$ cat src/rtl/rf_wb_arbiter.sv
// rf_wb_arbiter: round-robin arbiter for two register-file writeback requesters,
// with a per-register pending-write scoreboard that drives stall.
module rf_wb_arbiter #(
    parameter int DW = 32,
    parameter int AW = 5
) (
    input  logic          clk,
    input  logic          rst,
    input  logic          r0_valid,
    input  logic [AW-1:0] r0_addr,
    input  logic [DW-1:0] r0_data,
    output logic          r0_ready,
    input  logic          r1_valid,
    input  logic [AW-1:0] r1_addr,
    input  logic [DW-1:0] r1_data,
    output logic          r1_ready,
    input  logic          iss_valid,
    input  logic [AW-1:0] iss_addr,
    input  logic [AW-1:0] chk_a1,
    input  logic [AW-1:0] chk_a2,
    output logic          stall,
    output logic          RFWr,
    output logic [AW-1:0] RegAdd,
    output logic [DW-1:0] RegWriData,
    output logic          idle,
    output logic          sb_ovf
);
    localparam int NR = 1 << AW;
    logic                 rr_q, rr_d;
    logic                 rfwr_q;
    logic [AW-1:0]        regadd_q;
    logic [DW-1:0]        wdata_q;
    logic [NR-1:0][1:0]   cnt_q, cnt_d;
    logic [NR-1:0]        inc, dec;
    logic                 ovf_q, ovf_d;
    logic                 xfer;
    logic [AW-1:0]        w_addr;
    logic [DW-1:0]        w_data;
    assign r0_ready = !rst && r0_valid && !(r1_valid && rr_q);
    assign r1_ready = !rst && r1_valid && !(r0_valid && !rr_q);
    assign xfer     = r0_ready || r1_ready;
    assign w_addr   = r1_ready ? r1_addr : r0_addr;
    assign w_data   = r1_ready ? r1_data : r0_data;
    assign rr_d     = r0_ready ? 1'b1 : r1_ready ? 1'b0 : rr_q;
    // Register 0 is never tracked, so cnt_q[0] stays zero and needs no guard in the lookups.
    always_comb begin
        cnt_d = cnt_q;
        ovf_d = ovf_q;
        inc   = '0;
        dec   = '0;
        for (int r = 1; r < NR; r++) begin
            inc[r]   = iss_valid && iss_addr == AW'(r);
            dec[r]   = rfwr_q && regadd_q == AW'(r);
            cnt_d[r] = (inc[r] && !dec[r]) ? ((&cnt_q[r]) ? 2'd3 : cnt_q[r] + 2'd1)
                     : (dec[r] && !inc[r]) ? ((|cnt_q[r]) ? cnt_q[r] - 2'd1 : 2'd0)
                     : cnt_q[r];
            ovf_d    = ovf_d || (inc[r] && !dec[r] && (&cnt_q[r]));
        end
    end
    assign stall = !rst && ((chk_a1 != '0 && cnt_q[chk_a1] != 2'd0) ||
                            (chk_a2 != '0 && cnt_q[chk_a2] != 2'd0));
    assign idle       = (cnt_q == '0) && !rfwr_q;
    assign RFWr       = rfwr_q;
    assign RegAdd     = regadd_q;
    assign RegWriData = wdata_q;
    assign sb_ovf     = ovf_q;
    always_ff @(posedge clk or posedge rst) begin
        if (rst) begin
            rr_q     <= 1'b0;
            rfwr_q   <= 1'b0;
            regadd_q <= '0;
            wdata_q  <= '0;
            cnt_q    <= '0;
            ovf_q    <= 1'b0;
        end else begin
            rr_q   <= rr_d;
            rfwr_q <= xfer && w_addr != '0;
            if (xfer) begin
                regadd_q <= w_addr;
                wdata_q  <= w_data;
            end
            cnt_q <= cnt_d;
            ovf_q <= ovf_d;
        end
    end
endmodule
$ cat config.mk
export PLATFORM = ihp-sg13g2
export DESIGN_NAME = rf_wb_arbiter
export DESIGN_NICKNAME = d
export VERILOG_FILES = /design/src/rtl/rf_wb_arbiter.sv
export SDC_FILE = /design/constraint.sdc
export NUM_CORES = 1
export LEC_CHECK = 0
export BUFFER_PORTS_ARGS = -buffer_cell sg13g2_buf_2
export CAP_MARGIN = 0
export CORE_UTILIZATION = 40
export CTS_CLUSTER_DIAMETER = 40
export DETAILED_ROUTE_END_ITERATION = 10
export PLACE_DENSITY = 0.67
export SYNTH_ARGS = -nofsm -noshare
export SYNTH_HDL_FRONTEND = slang
export SYNTH_SLANG_ARGS = --single-unit
$ cat constraint.sdc
create_clock -name clk -period 2.8 [get_ports clk]
set_input_delay 0.14 -clock clk [delete_from_list [all_inputs] [get_ports clk]]
set_output_delay 0.14 -clock clk [all_outputs]
set_load 0.02 [all_outputs]
After elaboration in Yosys (flattened, before gate mapping):

Cells that the tools add are included.

* mux-type cells: 132
* reduce and logical (&&, ||, !) cells: 366
* $add $sub $neg: 62
* equality and inequality tests: 62
* magnitude comparators: 2

Operators by type and width (count)
* $mux 2: 126
* $logic_and 1x1->1: 166
* $eq 5x5->1 const B: 32
* $eq 5x4->1 const B: 16
* $reduce_bool 2->1: 34
* $logic_not 1->1: 67
* $logic_not 64->1: 1
* $add 2x1->2 const B: 31
* $reduce_and 2->1: 31
* $reduce_or 2->1: 31
* $sub 2x1->2 const B: 31
* $eq 5x3->1 const B: 8
* $logic_or 1x1->1: 33
* $mux 32: 1
* $bmux 2 s5: 2
* $eq 5x2->1 const B: 4
* $reduce_bool 5->1: 3
* $lt 5x6->1 const B: 2
* $eq 5x1->1 const B: 2
* $mux 5: 1
* $mux 1: 2

* logic and storage cells: 660
* bits of input ports: 94
* bits in registers: 102
* output and inout port bits: 43

Logic depth before layout (Yosys ltp):

Gate-level depths: netlist (run 1).

* depth after elaboration: 36
* depth in mapped cells: 8
* mapped depth without buffers: 6

Worst setup path before layout (run 1):

OpenSTA, ideal clock, no wires.

* path kind: input to register
* start point: input rst
* end point: register regadd_q[4], in the netlist RegAdd[4]
* slack: 160 ps
* data arrival time: 2512 ps
* library setup time: 128 ps
* data required time: 2672 ps
* stages: 8
* buffers on the path: 3
* cell sequence: inv_1 nand2_1 a21oi_1 buf_2 buf_2 buf_2 a21oi_1 o21ai_1

* cells in the longest elaborated chain, start to end: 4
* elaborated cells between the ends (all ways): 7
* those cells by class: mux (1); reduce/logical (6)

RTL lines
* start, declared: RTL line 8 `input logic rst,`
* $logic_not 1->1 (no line) (*)
* $logic_and 1x1->1 (*) (2 in series): RTL line 40 `assign r1_ready = !rst && r1_valid && !(r0_valid && !rr_q);`
* named net r1_ready: RTL line 16 `output logic r1_ready,`
* $mux 5 or $logic_or 1x1->1 (tied branches): RTL line 42, 41
* end signal, assigned: RTL line 79 `regadd_q <= w_addr;`
* end, declared: RTL line 31 `logic [AW-1:0] regadd_q;`

The timed path passes the listed nets; every way through them passes the cells marked *.
A chain may end at the register's enable or synchronous reset.

Worst setup path after layout (run 1):

* start point: register rfwr_q, in the netlist RFWr
* end point: register ovf_q, in the netlist sb_ovf

* cells in the longest elaborated chain, start to end: 35
* elaborated cells between the ends (all ways): 155
* those cells by class: reduce/logical (155)

RTL lines
* start, declared: RTL line 30 `logic rfwr_q;`
* start signal, assigned: RTL line 70 `rfwr_q <= 1'b0;`
* start signal, assigned: RTL line 77 `rfwr_q <= xfer && w_addr != '0;`
* $logic_and 1x1->1: RTL line 53 `dec[r] = rfwr_q && regadd_q == AW'(r);`
* $logic_not 1->1: RTL line 57 `ovf_d = ovf_d || (inc[r] && !dec[r] && (&cnt_q[r]));`
* $logic_and 1x1->1 (2 in series): RTL line 57
* $logic_or 1x1->1 (30 in series): RTL line 57
* $logic_or 1x1->1 (*): RTL line 57
* named net ovf_d: RTL line 35 `logic ovf_q, ovf_d;`
* end signal, assigned: RTL line 83 `ovf_q <= ovf_d;`
* end, declared: RTL line 35

Marked as above.

==> impl_metrics.csv, run 1 <==
group,metric,value,unit
status,status,"finished, violations left",
status,violations,"max-fanout violations",
detailed_routing,dr_wl_metal4,1.25,mm
floorplan,tap_cells,0,
setup_path,crit_path_max_fanout,6,
grt,grt_pass1_vias,6438,
clock_tree,cts_tree,"done",
place,gp_congestion,0.600,
finish,nets,1093,
setup_path,worstSetupStartpointType,"register",
detailed_routing,drtAntennaViolNets,0,
place,dp.final_hpwl,22.5,mm
clock_tree,cts-resized-gates,0,
detailed_routing,drc,0,
finish,syn_to_final_growth,13.7,%
finish,layout_commonest_cell,"buf_2",
setup_path,cp-end-kind,"register",
timing,setup_ws,1070,ps
setup_path,worstReg2RegStart,"RFWr",
synthesis,syn_nets,951,
floorplan,io_pins,137,
floorplan,core_area,30500,sq um
setup_path,required,2980,ps
clock_tree,hold_buffers,0,
setup_path,crit_path_start,"RFWr",
synthesis,ys_types,35,
clock_tree,clk_pin_slew_worst_paths,30,ps
detailed_routing,wl_metal2,12.3,mm
timing,fanout_violations,1,
place,io_buffers,136,
synthesis,yosys_warnings,1,
synthesis,ys.flop_type,"dfrbpq_1",
pwr,p_leak,1100,nW
detailed_routing,drt_iter0_drc,410,
finish,drive_above_1_share,0.190,
detailed_routing,firstDrtPassIters,5,
clock_tree,postCtsSetupBuffers,0,
setup_path,critPathKind,"register to register",
finish,layout_common_cells,"136 x buf_2, 126 x o21ai_1, 102 x dfrbpq_1",
timing,grt_setup_unrepaired,"no",
clock_tree,htree_num_levels,4,
synthesis,synth_area,12400,sq um
clock_tree,clock_latency,300,ps
floorplan,die_w,211,microns
timing,fmax,579,MHz
synthesis,ys_ff_latch,102,
timing,min_period,1730,ps
grt,gr-usage-all-layers,0.0808,
pwr,power_density,329,nW/um^2
timing,setup_tns,0,ps
floorplan,core.rowCount,46,
clock_tree,cts_root_buffer,"buf_8",
timing,relSlewSlack,0.854,
setup_path,r2r_end,"sb_ovf",
timing,finalSetupViolations,0,
clock_tree,cts.sinks,102,
clock_tree,cts_buffers,17,
detailed_routing,wl_per_cell,27.0,microns
setup_path,endpoint,"sb_ovf",
floorplan,chipHeight,211,microns
run,maxCapViolCount,0,
floorplan,start_util,0.406,
setup_path,arrival,1910,ps
floorplan,die-area,44500,sq um
place,pre_cts_slack,1050,ps
worst_hold_path,hp-class,"primary input to register",
pwr,ir_worst_vdd,0.00639,V
detailed_routing,vias,6450,
grt,grt_max_degree,17,
finish,diodes,0,
setup_path,r2r_slack,1070,ps
synthesis,syn_avg_cell_area,14.5,sq um
timing,tightest_slew,365,ps
timing,period_share,0.617,
clock_tree,cts_buffer_depth,2,
detailed_routing,vias_per_cell,6.41,
grt,antenna_found_initial,0,
timing,worst_clock_skew,3.49,ps
timing,slew_violations,0,
synthesis,syn_inst,857,
grt,grt_pass1_wl,40.9,mm
timing,hold_viol,0,
setup_path,rr_worst_depth,8,
grt,globalRoute.totalOverflow,0,
detailed_routing,wl_metal3,13.6,mm
detailed_routing,totalWireLength,27.2,mm
synthesis,seq_area_frac_synth,0.403,
finish,fillerInstances,1864,
==> through the flow <==
step / utilization / hold WS (ps) / power [mW] / std cells / cell area (sq um)
5_1_grt: 0.461 / 22.2 / 4.83 / 1007 / 14100
6_report: 0.461 / 43.1 / 4.63 / 1007 / 14100
4_1_cts: 0.461 / 27.0 / 4.65 / 1007 / 14100
3_3_place_gp: 0.435 / 272 / 3.33 / 980 / 13300
3_5_place_dp: 0.435 / 277 / 3.35 / 980 / 13300
2_1_floorplan: - / 257 / 3.17 / 857 / 12400
==> area by class of cell <==
class	instances	area (sq um)	area share
multi-input cells	649	6450	0.458
flip-flops and latches	102	5000	0.355
clock inverters	10	54.4	0.00386
inverters	40	218	0.0155
repair buffers	189	1620	0.115
clock buffers	17	749	0.0532
==> power by group <==
| part | internal, mW | switching, mW |
|---|---|---|
| Clock | 0.867 | 0.429 |
| Combinational | 0.368 | 0.410 |
| Sequential | 2.32 | 0.241 |
| Total | 3.55 | 1.08 |
==> registers in the layout (all words and copies together), names as in the netlist <==
| name | flops |
|---|---|
| RegAdd | 5 |
| RegWriData | 32 |
| sb_ovf | 1 |
| rr_q | 1 |
| cnt_q | 62 |
| RFWr | 1 |
==> worst min path at each step <==
stage,slack (ps),cells after the start,end,startpoint
6_report,40,3,rr_q,r0_valid
3_3_place_gp,270,2,RegWriData[2],RegWriData[2]
3_5_place_dp,280,2,RegWriData[2],RegWriData[2]
5_1_grt,20,3,RegWriData[17],r1_data[17]
4_1_cts,30,3,RegWriData[31],r1_data[31]
2_1_floorplan,260,2,rr_q,r0_valid
==> metal layers <==
metal	share of wire	vias to the layer above	track usage
Metal2	0.45	2922	0.176
Metal5	0.00011	-	0
Metal1	-	3377	-
Metal3	0.50	149	0.145
Metal4	0.046	2	0.00487
==> synthesized netlist by cell type (7+ instances only) <==
cell	instances	area share
and2_1	53	0.039
nand2_1	72	0.042
nor3_2	15	0.020
buf_8	8	0.015
nor3_1	32	0.023
nor4_1	8	0.0070
inv_1	40	0.018
nand2b_1	7	0.0051
nor2b_1	52	0.038
o21ai_1	126	0.092
nand4_1	17	0.015
buf_4	7	0.0082
buf_2	13	0.0095
mux4_1	8	0.025
dfrbpq_1	102	0.40
a21oi_1	84	0.062
mux2_1	12	0.018
nor2_1	59	0.035
nand3_1	20	0.015
buf_1	37	0.022
a221oi_1	19	0.022
a22oi_1	23	0.020
==> cell families after synthesis <==
group	count (synthesis)	share of synthesized area
DFF	102	0.403
AOI/OAI and AO/OA	253	0.197
muxes	20	0.0422
and+or+nand+nor	376	0.281
buffers and inverters	106	0.0759
==> critical path, stage by stage (launching register included) <==
cell      delay [ps]
dfrbpq_1         250
nand2b_1         210
buf_1            190
buf_1            170
nor4_2           190
nor3_1           120
a22oi_1          120
nand4_1          150
or4_1            220
No activity file was read; power rests on OpenSTA's default activity.
==> run 2: changes to the inputs <==
--- a/config.mk
+++ b/config.mk
@@ -10,7 +10,7 @@
 export CORE_UTILIZATION = 40
 export CTS_CLUSTER_DIAMETER = 40
 export DETAILED_ROUTE_END_ITERATION = 10
-export PLACE_DENSITY = 0.67
+export PLACE_DENSITY = 0.69
 export SYNTH_ARGS = -nofsm -noshare
 export SYNTH_HDL_FRONTEND = slang
 export SYNTH_SLANG_ARGS = --single-unit
==> constraint.sdc (replaced) <==
create_clock -name clk -period 1.4 [get_ports clk]
set_input_delay 0.07 -clock clk [delete_from_list [all_inputs] [get_ports clk]]
set_output_delay 0.07 -clock clk [all_outputs]
set_load 0.02 [all_outputs]
==> run 2 against run 1 <==
The flow finishes with violations (max-fanout violations, negative setup slack); final cell count grew 11%; routed wire length grew 6.7%; clock power grew 100%; first-iteration DRC count shrank 0.73%; clock skew shrank 1.2 ps; setup slack lost 1100 ps; die area is the same; clock-buffer cell count is the same; core utilization grew 4.5 points; combinational power grew 130%; largest cell class unchanged; largest power group unchanged; highest routed layer is now Metal4.
==> impl_metrics.csv, run 2 (synthesis results as in run 1) <==
group,metric,value,unit
finish,area.sequential,5040,sq um
setup_path,worstSetupStartpointType,"register",
pwr,power_density,617,nW/um^2
timing,fanout_violations,1,
detailed_routing,totalWireLength,29.0,mm
timing,setup_ws,-46.0,ps
grt,grt_pass1_vias,6847,
floorplan,core_area,30500,sq um
clock_tree,cts.sinks,102,
clock_tree,cts_root_buffer,"buf_8",
clock_tree,cts_tree,"done",
detailed_routing,drc,0,
timing,period_share,1.03,
floorplan,die-area,44500,sq um
grt,antenna_found_initial,0,
finish,multi_input_area,6630,sq um
floorplan,start_util,0.406,
detailed_routing,vias,7046,
setup_path,worstReg2RegStart,"RFWr",
place,gp_congestion,0.611,
setup_path,critPathSlowestCell,"dfrbpq_2",
timing,hold_viol,0,
place,pre_cts_slack,5.34,ps
pwr,p_leak,1050,nW
setup_path,worst-path-buf-inv,1,
timing,finalSetupViolations,2,
finish,layout_common_cells,"143 x buf_2, 126 x o21ai_1, 110 x buf_1",
timing,worst_clock_skew,2.31,ps
detailed_routing,drt_iter0_drc,407,
setup_path,arrival,1380,ps
clock_tree,cts_buffers,17,
grt,globalRoute.totalOverflow,0,
timing,fmax,692,MHz
timing,slew_violations,0,
grt,grt_max_degree,17,
setup_path,required,1330,ps
place,dp.final_hpwl,22.4,mm
timing,tightest_slew,234,ps
timing,holdWs,9.85,ps
setup_path,worstPathCellList,"nor2_2, mux4_1, a221oi_1, or3_1, nor4_2, a21oi_1, buf_2",
setup_path,crit_path_max_fanout,4,
detailed_routing,vias_per_cell,6.33,
clock_tree,htree_num_levels,4,
timing,relSlewSlack,0.907,
setup_path,critPathKind,"register to primary output",
finish,nets,1199,
clock_tree,clk_pin_slew_worst_paths,30,ps
detailed_routing,wl_metal2,13.6,mm
timing,min_period,1450,ps
setup_path,cp-end-kind,"primary output",
floorplan,core.rowCount,46,
timing,grt_setup_unrepaired,"yes",
timing,setup_tns,-72.5,ps
finish,drive_above_1_share,0.237,
detailed_routing,firstDrtPassIters,4,
worst_hold_path,hp-class,"primary input to asynchronous set/reset pin",
detailed_routing,drtAntennaViolNets,0,
finish,diodes,0,
detailed_routing,wl_per_cell,26.0,microns
clock_tree,clock_latency,300,ps
finish,layout_commonest_cell,"buf_2",
finish,fillerInstances,1721,
status,violations,"max-fanout violations, negative setup slack",
grt,gr-usage-all-layers,0.0856,
setup_path,critPathTopFamily,"simple AND/OR/NAND/NOR gates",
run,maxCapViolCount,0,
clock_tree,cts_buffer_depth,2,
setup_path,critPathMaxStageDelay,200,ps
floorplan,tap_cells,0,
finish,largest_register,"cnt_q",
finish,largest_reg_flops,62,
floorplan,die_w,211,microns
place,io_buffers,136,
grt,grt_pass1_wl,44.3,mm
pwr,ir_worst_vdd,0.00967,V
floorplan,io_pins,137,
detailed_routing,wl_metal3,14.1,mm
finish,syn_to_final_growth,24.9,%
detailed_routing,dr_wl_metal4,1.25,mm
setup_path,crit_path_start,"cnt_q[10]",
status,status,"finished, violations left",
floorplan,chipHeight,211,microns
run 2: cell types whose count changed in the layout (fill, tap and decap cells not counted), moves of 6 or more:
cell,previous run,this run
buf_4,0,6
buf_2,136,143
nor2_2,6,29
dfrbpq_2,0,23
dlygate4sd3_1,0,35
dfrbpq_1,102,79
nor2_1,59,36
buf_1,53,110
run 2: power by group:
part           internal [mW]  switching [mW]  total, mW
registers               4.67           0.509       5.18
clock network           1.73           0.871       2.60
logic                  0.862           0.904       1.77
total                   7.27            2.28       9.55
run 2: path summary, 6_finish.rpt:
kind	end	slack, ps	cells past startpoint
setup / recovery	stall	-50	7
hold / removal	cnt_q[62]	10	2
setup reg to reg	sb_ovf	90	7
hold reg to reg	RegWriData[1]	280	2
max in group asynchronous	cnt_q[25]	620	5
min in group clk	RegWriData[0]	10	3
run 2: metal layers:
metal   vias to the layer above  global-route usage  share of wire
Metal1                     3604                   -              -
Metal3                      194               0.149           0.49
Metal5                        -                   0              0
Metal2                     3248               0.197           0.47
Metal4                        0            0.000397          0.043
run 2: worst reg2reg max path: stages, from the launching register on:
cell      delay, ps
dfrbpq_1        220
nand2_2         130
buf_1           120
nor2_2          100
a21oi_1         150
a22oi_1         120
nand4_1         160
or4_1           180
run 2: timing repair:
action                                 4_1_cts  5_1_grt
gates cloned                                 0        0
endpoints found under the hold margin       35        0
pin swaps                                   15       14
hold buffers                                35        0
setup endpoints to repair                    3        6
gates resized for setup                     42       23
setup buffers                                8       19
run 2: cell type report:
cell class,count,share of cell area
multi-input combinational,649,0.428
sequential,102,0.326
timing repair buffer,295,0.180
clock buffer,17,0.0484
inverter,40,0.0144
clock inverter,10,0.00352
run 2: metrics by stage:
stage | cell area, sq um | utilization | power (mW) | cells
3_5_place_dp | 13600 | 0.447 | 6.73 | 1024
5_1_grt | 15500 | 0.506 | 9.94 | 1113
3_3_place_gp | 13600 | 0.447 | 6.69 | 1024
6_report | 15500 | 0.506 | 9.55 | 1113
2_1_floorplan | 12400 | - | 6.31 | 857
4_1_cts | 15200 | 0.498 | 9.50 | 1094
==> run 3: changes to the inputs <==
--- a/config.mk
+++ b/config.mk
@@ -11,6 +11,7 @@
 export CTS_CLUSTER_DIAMETER = 40
 export DETAILED_ROUTE_END_ITERATION = 10
 export PLACE_DENSITY = 0.69
+export SETUP_SLACK_MARGIN = 0.15
 export SYNTH_ARGS = -nofsm -noshare
 export SYNTH_HDL_FRONTEND = slang
 export SYNTH_SLANG_ARGS = --single-unit
==> run 3 against run 2 <==
Sequential power down 1%; highest routed layer is now Metal5; the flow still finishes with violations (max-fanout violations, negative setup slack); critical path depth stayed put; largest cell class unchanged; die area stayed put.
==> impl_metrics.csv, run 3 (synthesis results as in run 1) <==
group,metric,value,unit
place,dp.final_hpwl,22.4,mm
finish,fin_area,16400,sq um
floorplan,core_area,30500,sq um
timing,grt_setup_unrepaired,"yes",
clock_tree,cts.sinks,102,
setup_path,arrival,1350,ps
finish,syn_to_final_growth,32.2,%
finish,largest_reg_flops,62,
floorplan,die_w,211,microns
setup_path,worstReg2RegStart,"RegAdd[3]",
finish,drive_above_1_share,0.270,
timing,fmax,702,MHz
timing,tightest_slew,241,ps
clock_tree,cts_buffer_depth,2,
floorplan,core.rowCount,46,
setup_path,worstSetupStartpointType,"register",
grt,antenna_found_initial,0,
pwr,ir_worst_vdd,0.00701,V
clock_tree,cts_root_buffer,"buf_8",
detailed_routing,drt_iter0_drc,428,
detailed_routing,wl_per_cell,25.4,microns
clock_tree,cts_tree,"done",
timing,hold_viol,0,
detailed_routing,firstDrtPassIters,5,
timing,period_share,1.02,
run,maxCapViolCount,0,
timing,relSlewSlack,0.904,
pwr,p_leak,1010,nW
finish,finalNonFillerCells,1182,
grt,globalRoute.totalOverflow,0,
worst_hold_path,hold_depth,3,
worst_hold_path,hold_path.startpoint,"r0_addr[0]",
place,postPlaceCellArea,13900,sq um
floorplan,chipHeight,211,microns
grt,grt_max_degree,17,
floorplan,io_pins,137,
finish,diodes,0,
floorplan,tap_cells,0,
timing,finalSetupViolations,1,
clock_tree,cts_buffers,17,
detailed_routing,drc,0,
detailed_routing,drtAntennaViolNets,0,
setup_path,crit_path_max_fanout,5,
timing,setup_ws,-24.4,ps
grt,grt_pass1_vias,6862,
setup_path,cp-end-kind,"primary output",
status,violations,"max-fanout violations, negative setup slack",
detailed_routing,wl_metal2,14.8,mm
floorplan,die-area,44500,sq um
clock_tree,clock_latency,300,ps
detailed_routing,totalWireLength,30.0,mm
finish,layout_common_cells,"156 x buf_2, 147 x buf_1, 126 x o21ai_1",
grt,gr-usage-all-layers,0.0863,
detailed_routing,vias,7171,
timing,worst_clock_skew,4.67,ps
setup_path,required,1330,ps
setup_path,r2r_end,"sb_ovf",
detailed_routing,vias_per_cell,6.07,
pwr,p_total,9.74,mW
setup_path,rr_worst_depth,8,
worst_hold_path,hold_path_end,"RFWr",
clock_tree,clk_pin_slew_worst_paths,30,ps
place,gp_congestion,0.603,
floorplan,start_util,0.406,
setup_path,r2r_slack,70,ps
finish,nets,1268,
finish,largest_register,"cnt_q",
place,io_buffers,136,
detailed_routing,dr_wl_metal4,1.14,mm
clock_tree,htree_num_levels,4,
pwr,power_density,595,nW/um^2
place,dp.cells,1039,
timing,min_period,1420,ps
setup_path,critPathKind,"register to primary output",
grt,grt_pass1_wl,44.3,mm
timing,fanout_violations,1,
detailed_routing,wl_metal3,14.0,mm
status,status,"finished, violations left",
finish,layout_commonest_cell,"buf_2",
timing,slew_violations,0,
worst_hold_path,hp-class,"primary input to register",
## run 3: cell types whose count changed in the layout (fill, tap and decap cells not counted), moves of 5 or more
cell,previous run,this run
nor2_2,29,35
buf_1,110,147
dfrbpq_1,79,65
nor3_2,19,24
nor3_1,28,23
dlygate4sd3_1,35,42
dfrbpq_2,23,37
nor2_1,36,30
buf_8,2,16
buf_2,143,156
## run 3: worst max path at each step
stage	from	end	slack, ps	cells past startpoint
floorplan	RegAdd[2]	sb_ovf	170	7
global route	cnt_q[56]	stall	-90	7
detailed placement	RegAdd[2]	sb_ovf	-2	7
CTS	cnt_q[11]	stall	-50	7
finish	cnt_q[25]	stall	-20	7
global placement	RegAdd[2]	sb_ovf	30	7
## run 3: final cells by class
| class | count | area [sq um] |
|---|---|---|
| fillers | 1691 | 14200 |
| multi-input cells | 649 | 6700 |
| flip-flops and latches | 102 | 5060 |
| repair buffers | 364 | 3580 |
| clock buffers | 17 | 749 |
| inverters | 40 | 230 |
| clock inverters | 10 | 54.4 |
## run 3: power breakdown
part | internal [mW] | switching, mW
clock | 1.73 | 0.858
sequential | 4.69 | 0.418
combinational | 1.00 | 1.04
## run 3: timing repair
item / 4_1_cts / 5_1_grt
resized for setup: 77 / 34
setup buffers: 45 / 29
endpoints found under the hold margin: 37 / 1
pin swaps: 41 / 32
cloned: 0 / 0
endpoints found under the setup margin: 8 / 38
hold buffers: 40 / 2
## run 3: metrics by stage
stage | TNS, ps | utilization | setup WS, ps | hold slack (ps)
floorplan | 0 | - | 170 | 187
global placement | 0 | 0.454 | 27.1 | 272
detailed placement | -2.08 | 0.454 | -2.08 | 278
CTS | -52.3 | 0.523 | -52.3 | 0.572
global route | -148 | 0.536 | -92.3 | 11.9
finish | -24.4 | 0.536 | -24.4 | 17.4
## run 3: routing by layer
layer | up-vias | share of wire | GRT usage
Metal5 | - | 0.0012 | 0
Metal4 | 7 | 0.038 | 0.00159
Metal3 | 212 | 0.47 | 0.145
Metal2 | 3217 | 0.49 | 0.205
Metal1 | 3735 | - | -
## run 3: worst max-delay path, cell delays in order (launching register included)
cell and delay (ps):
dfrbpq_1 210, nor2_2 130, mux4_1 190, mux2_1 120, nor3_2 40, nor4_2 150
a21oi_1 90, buf_2 110
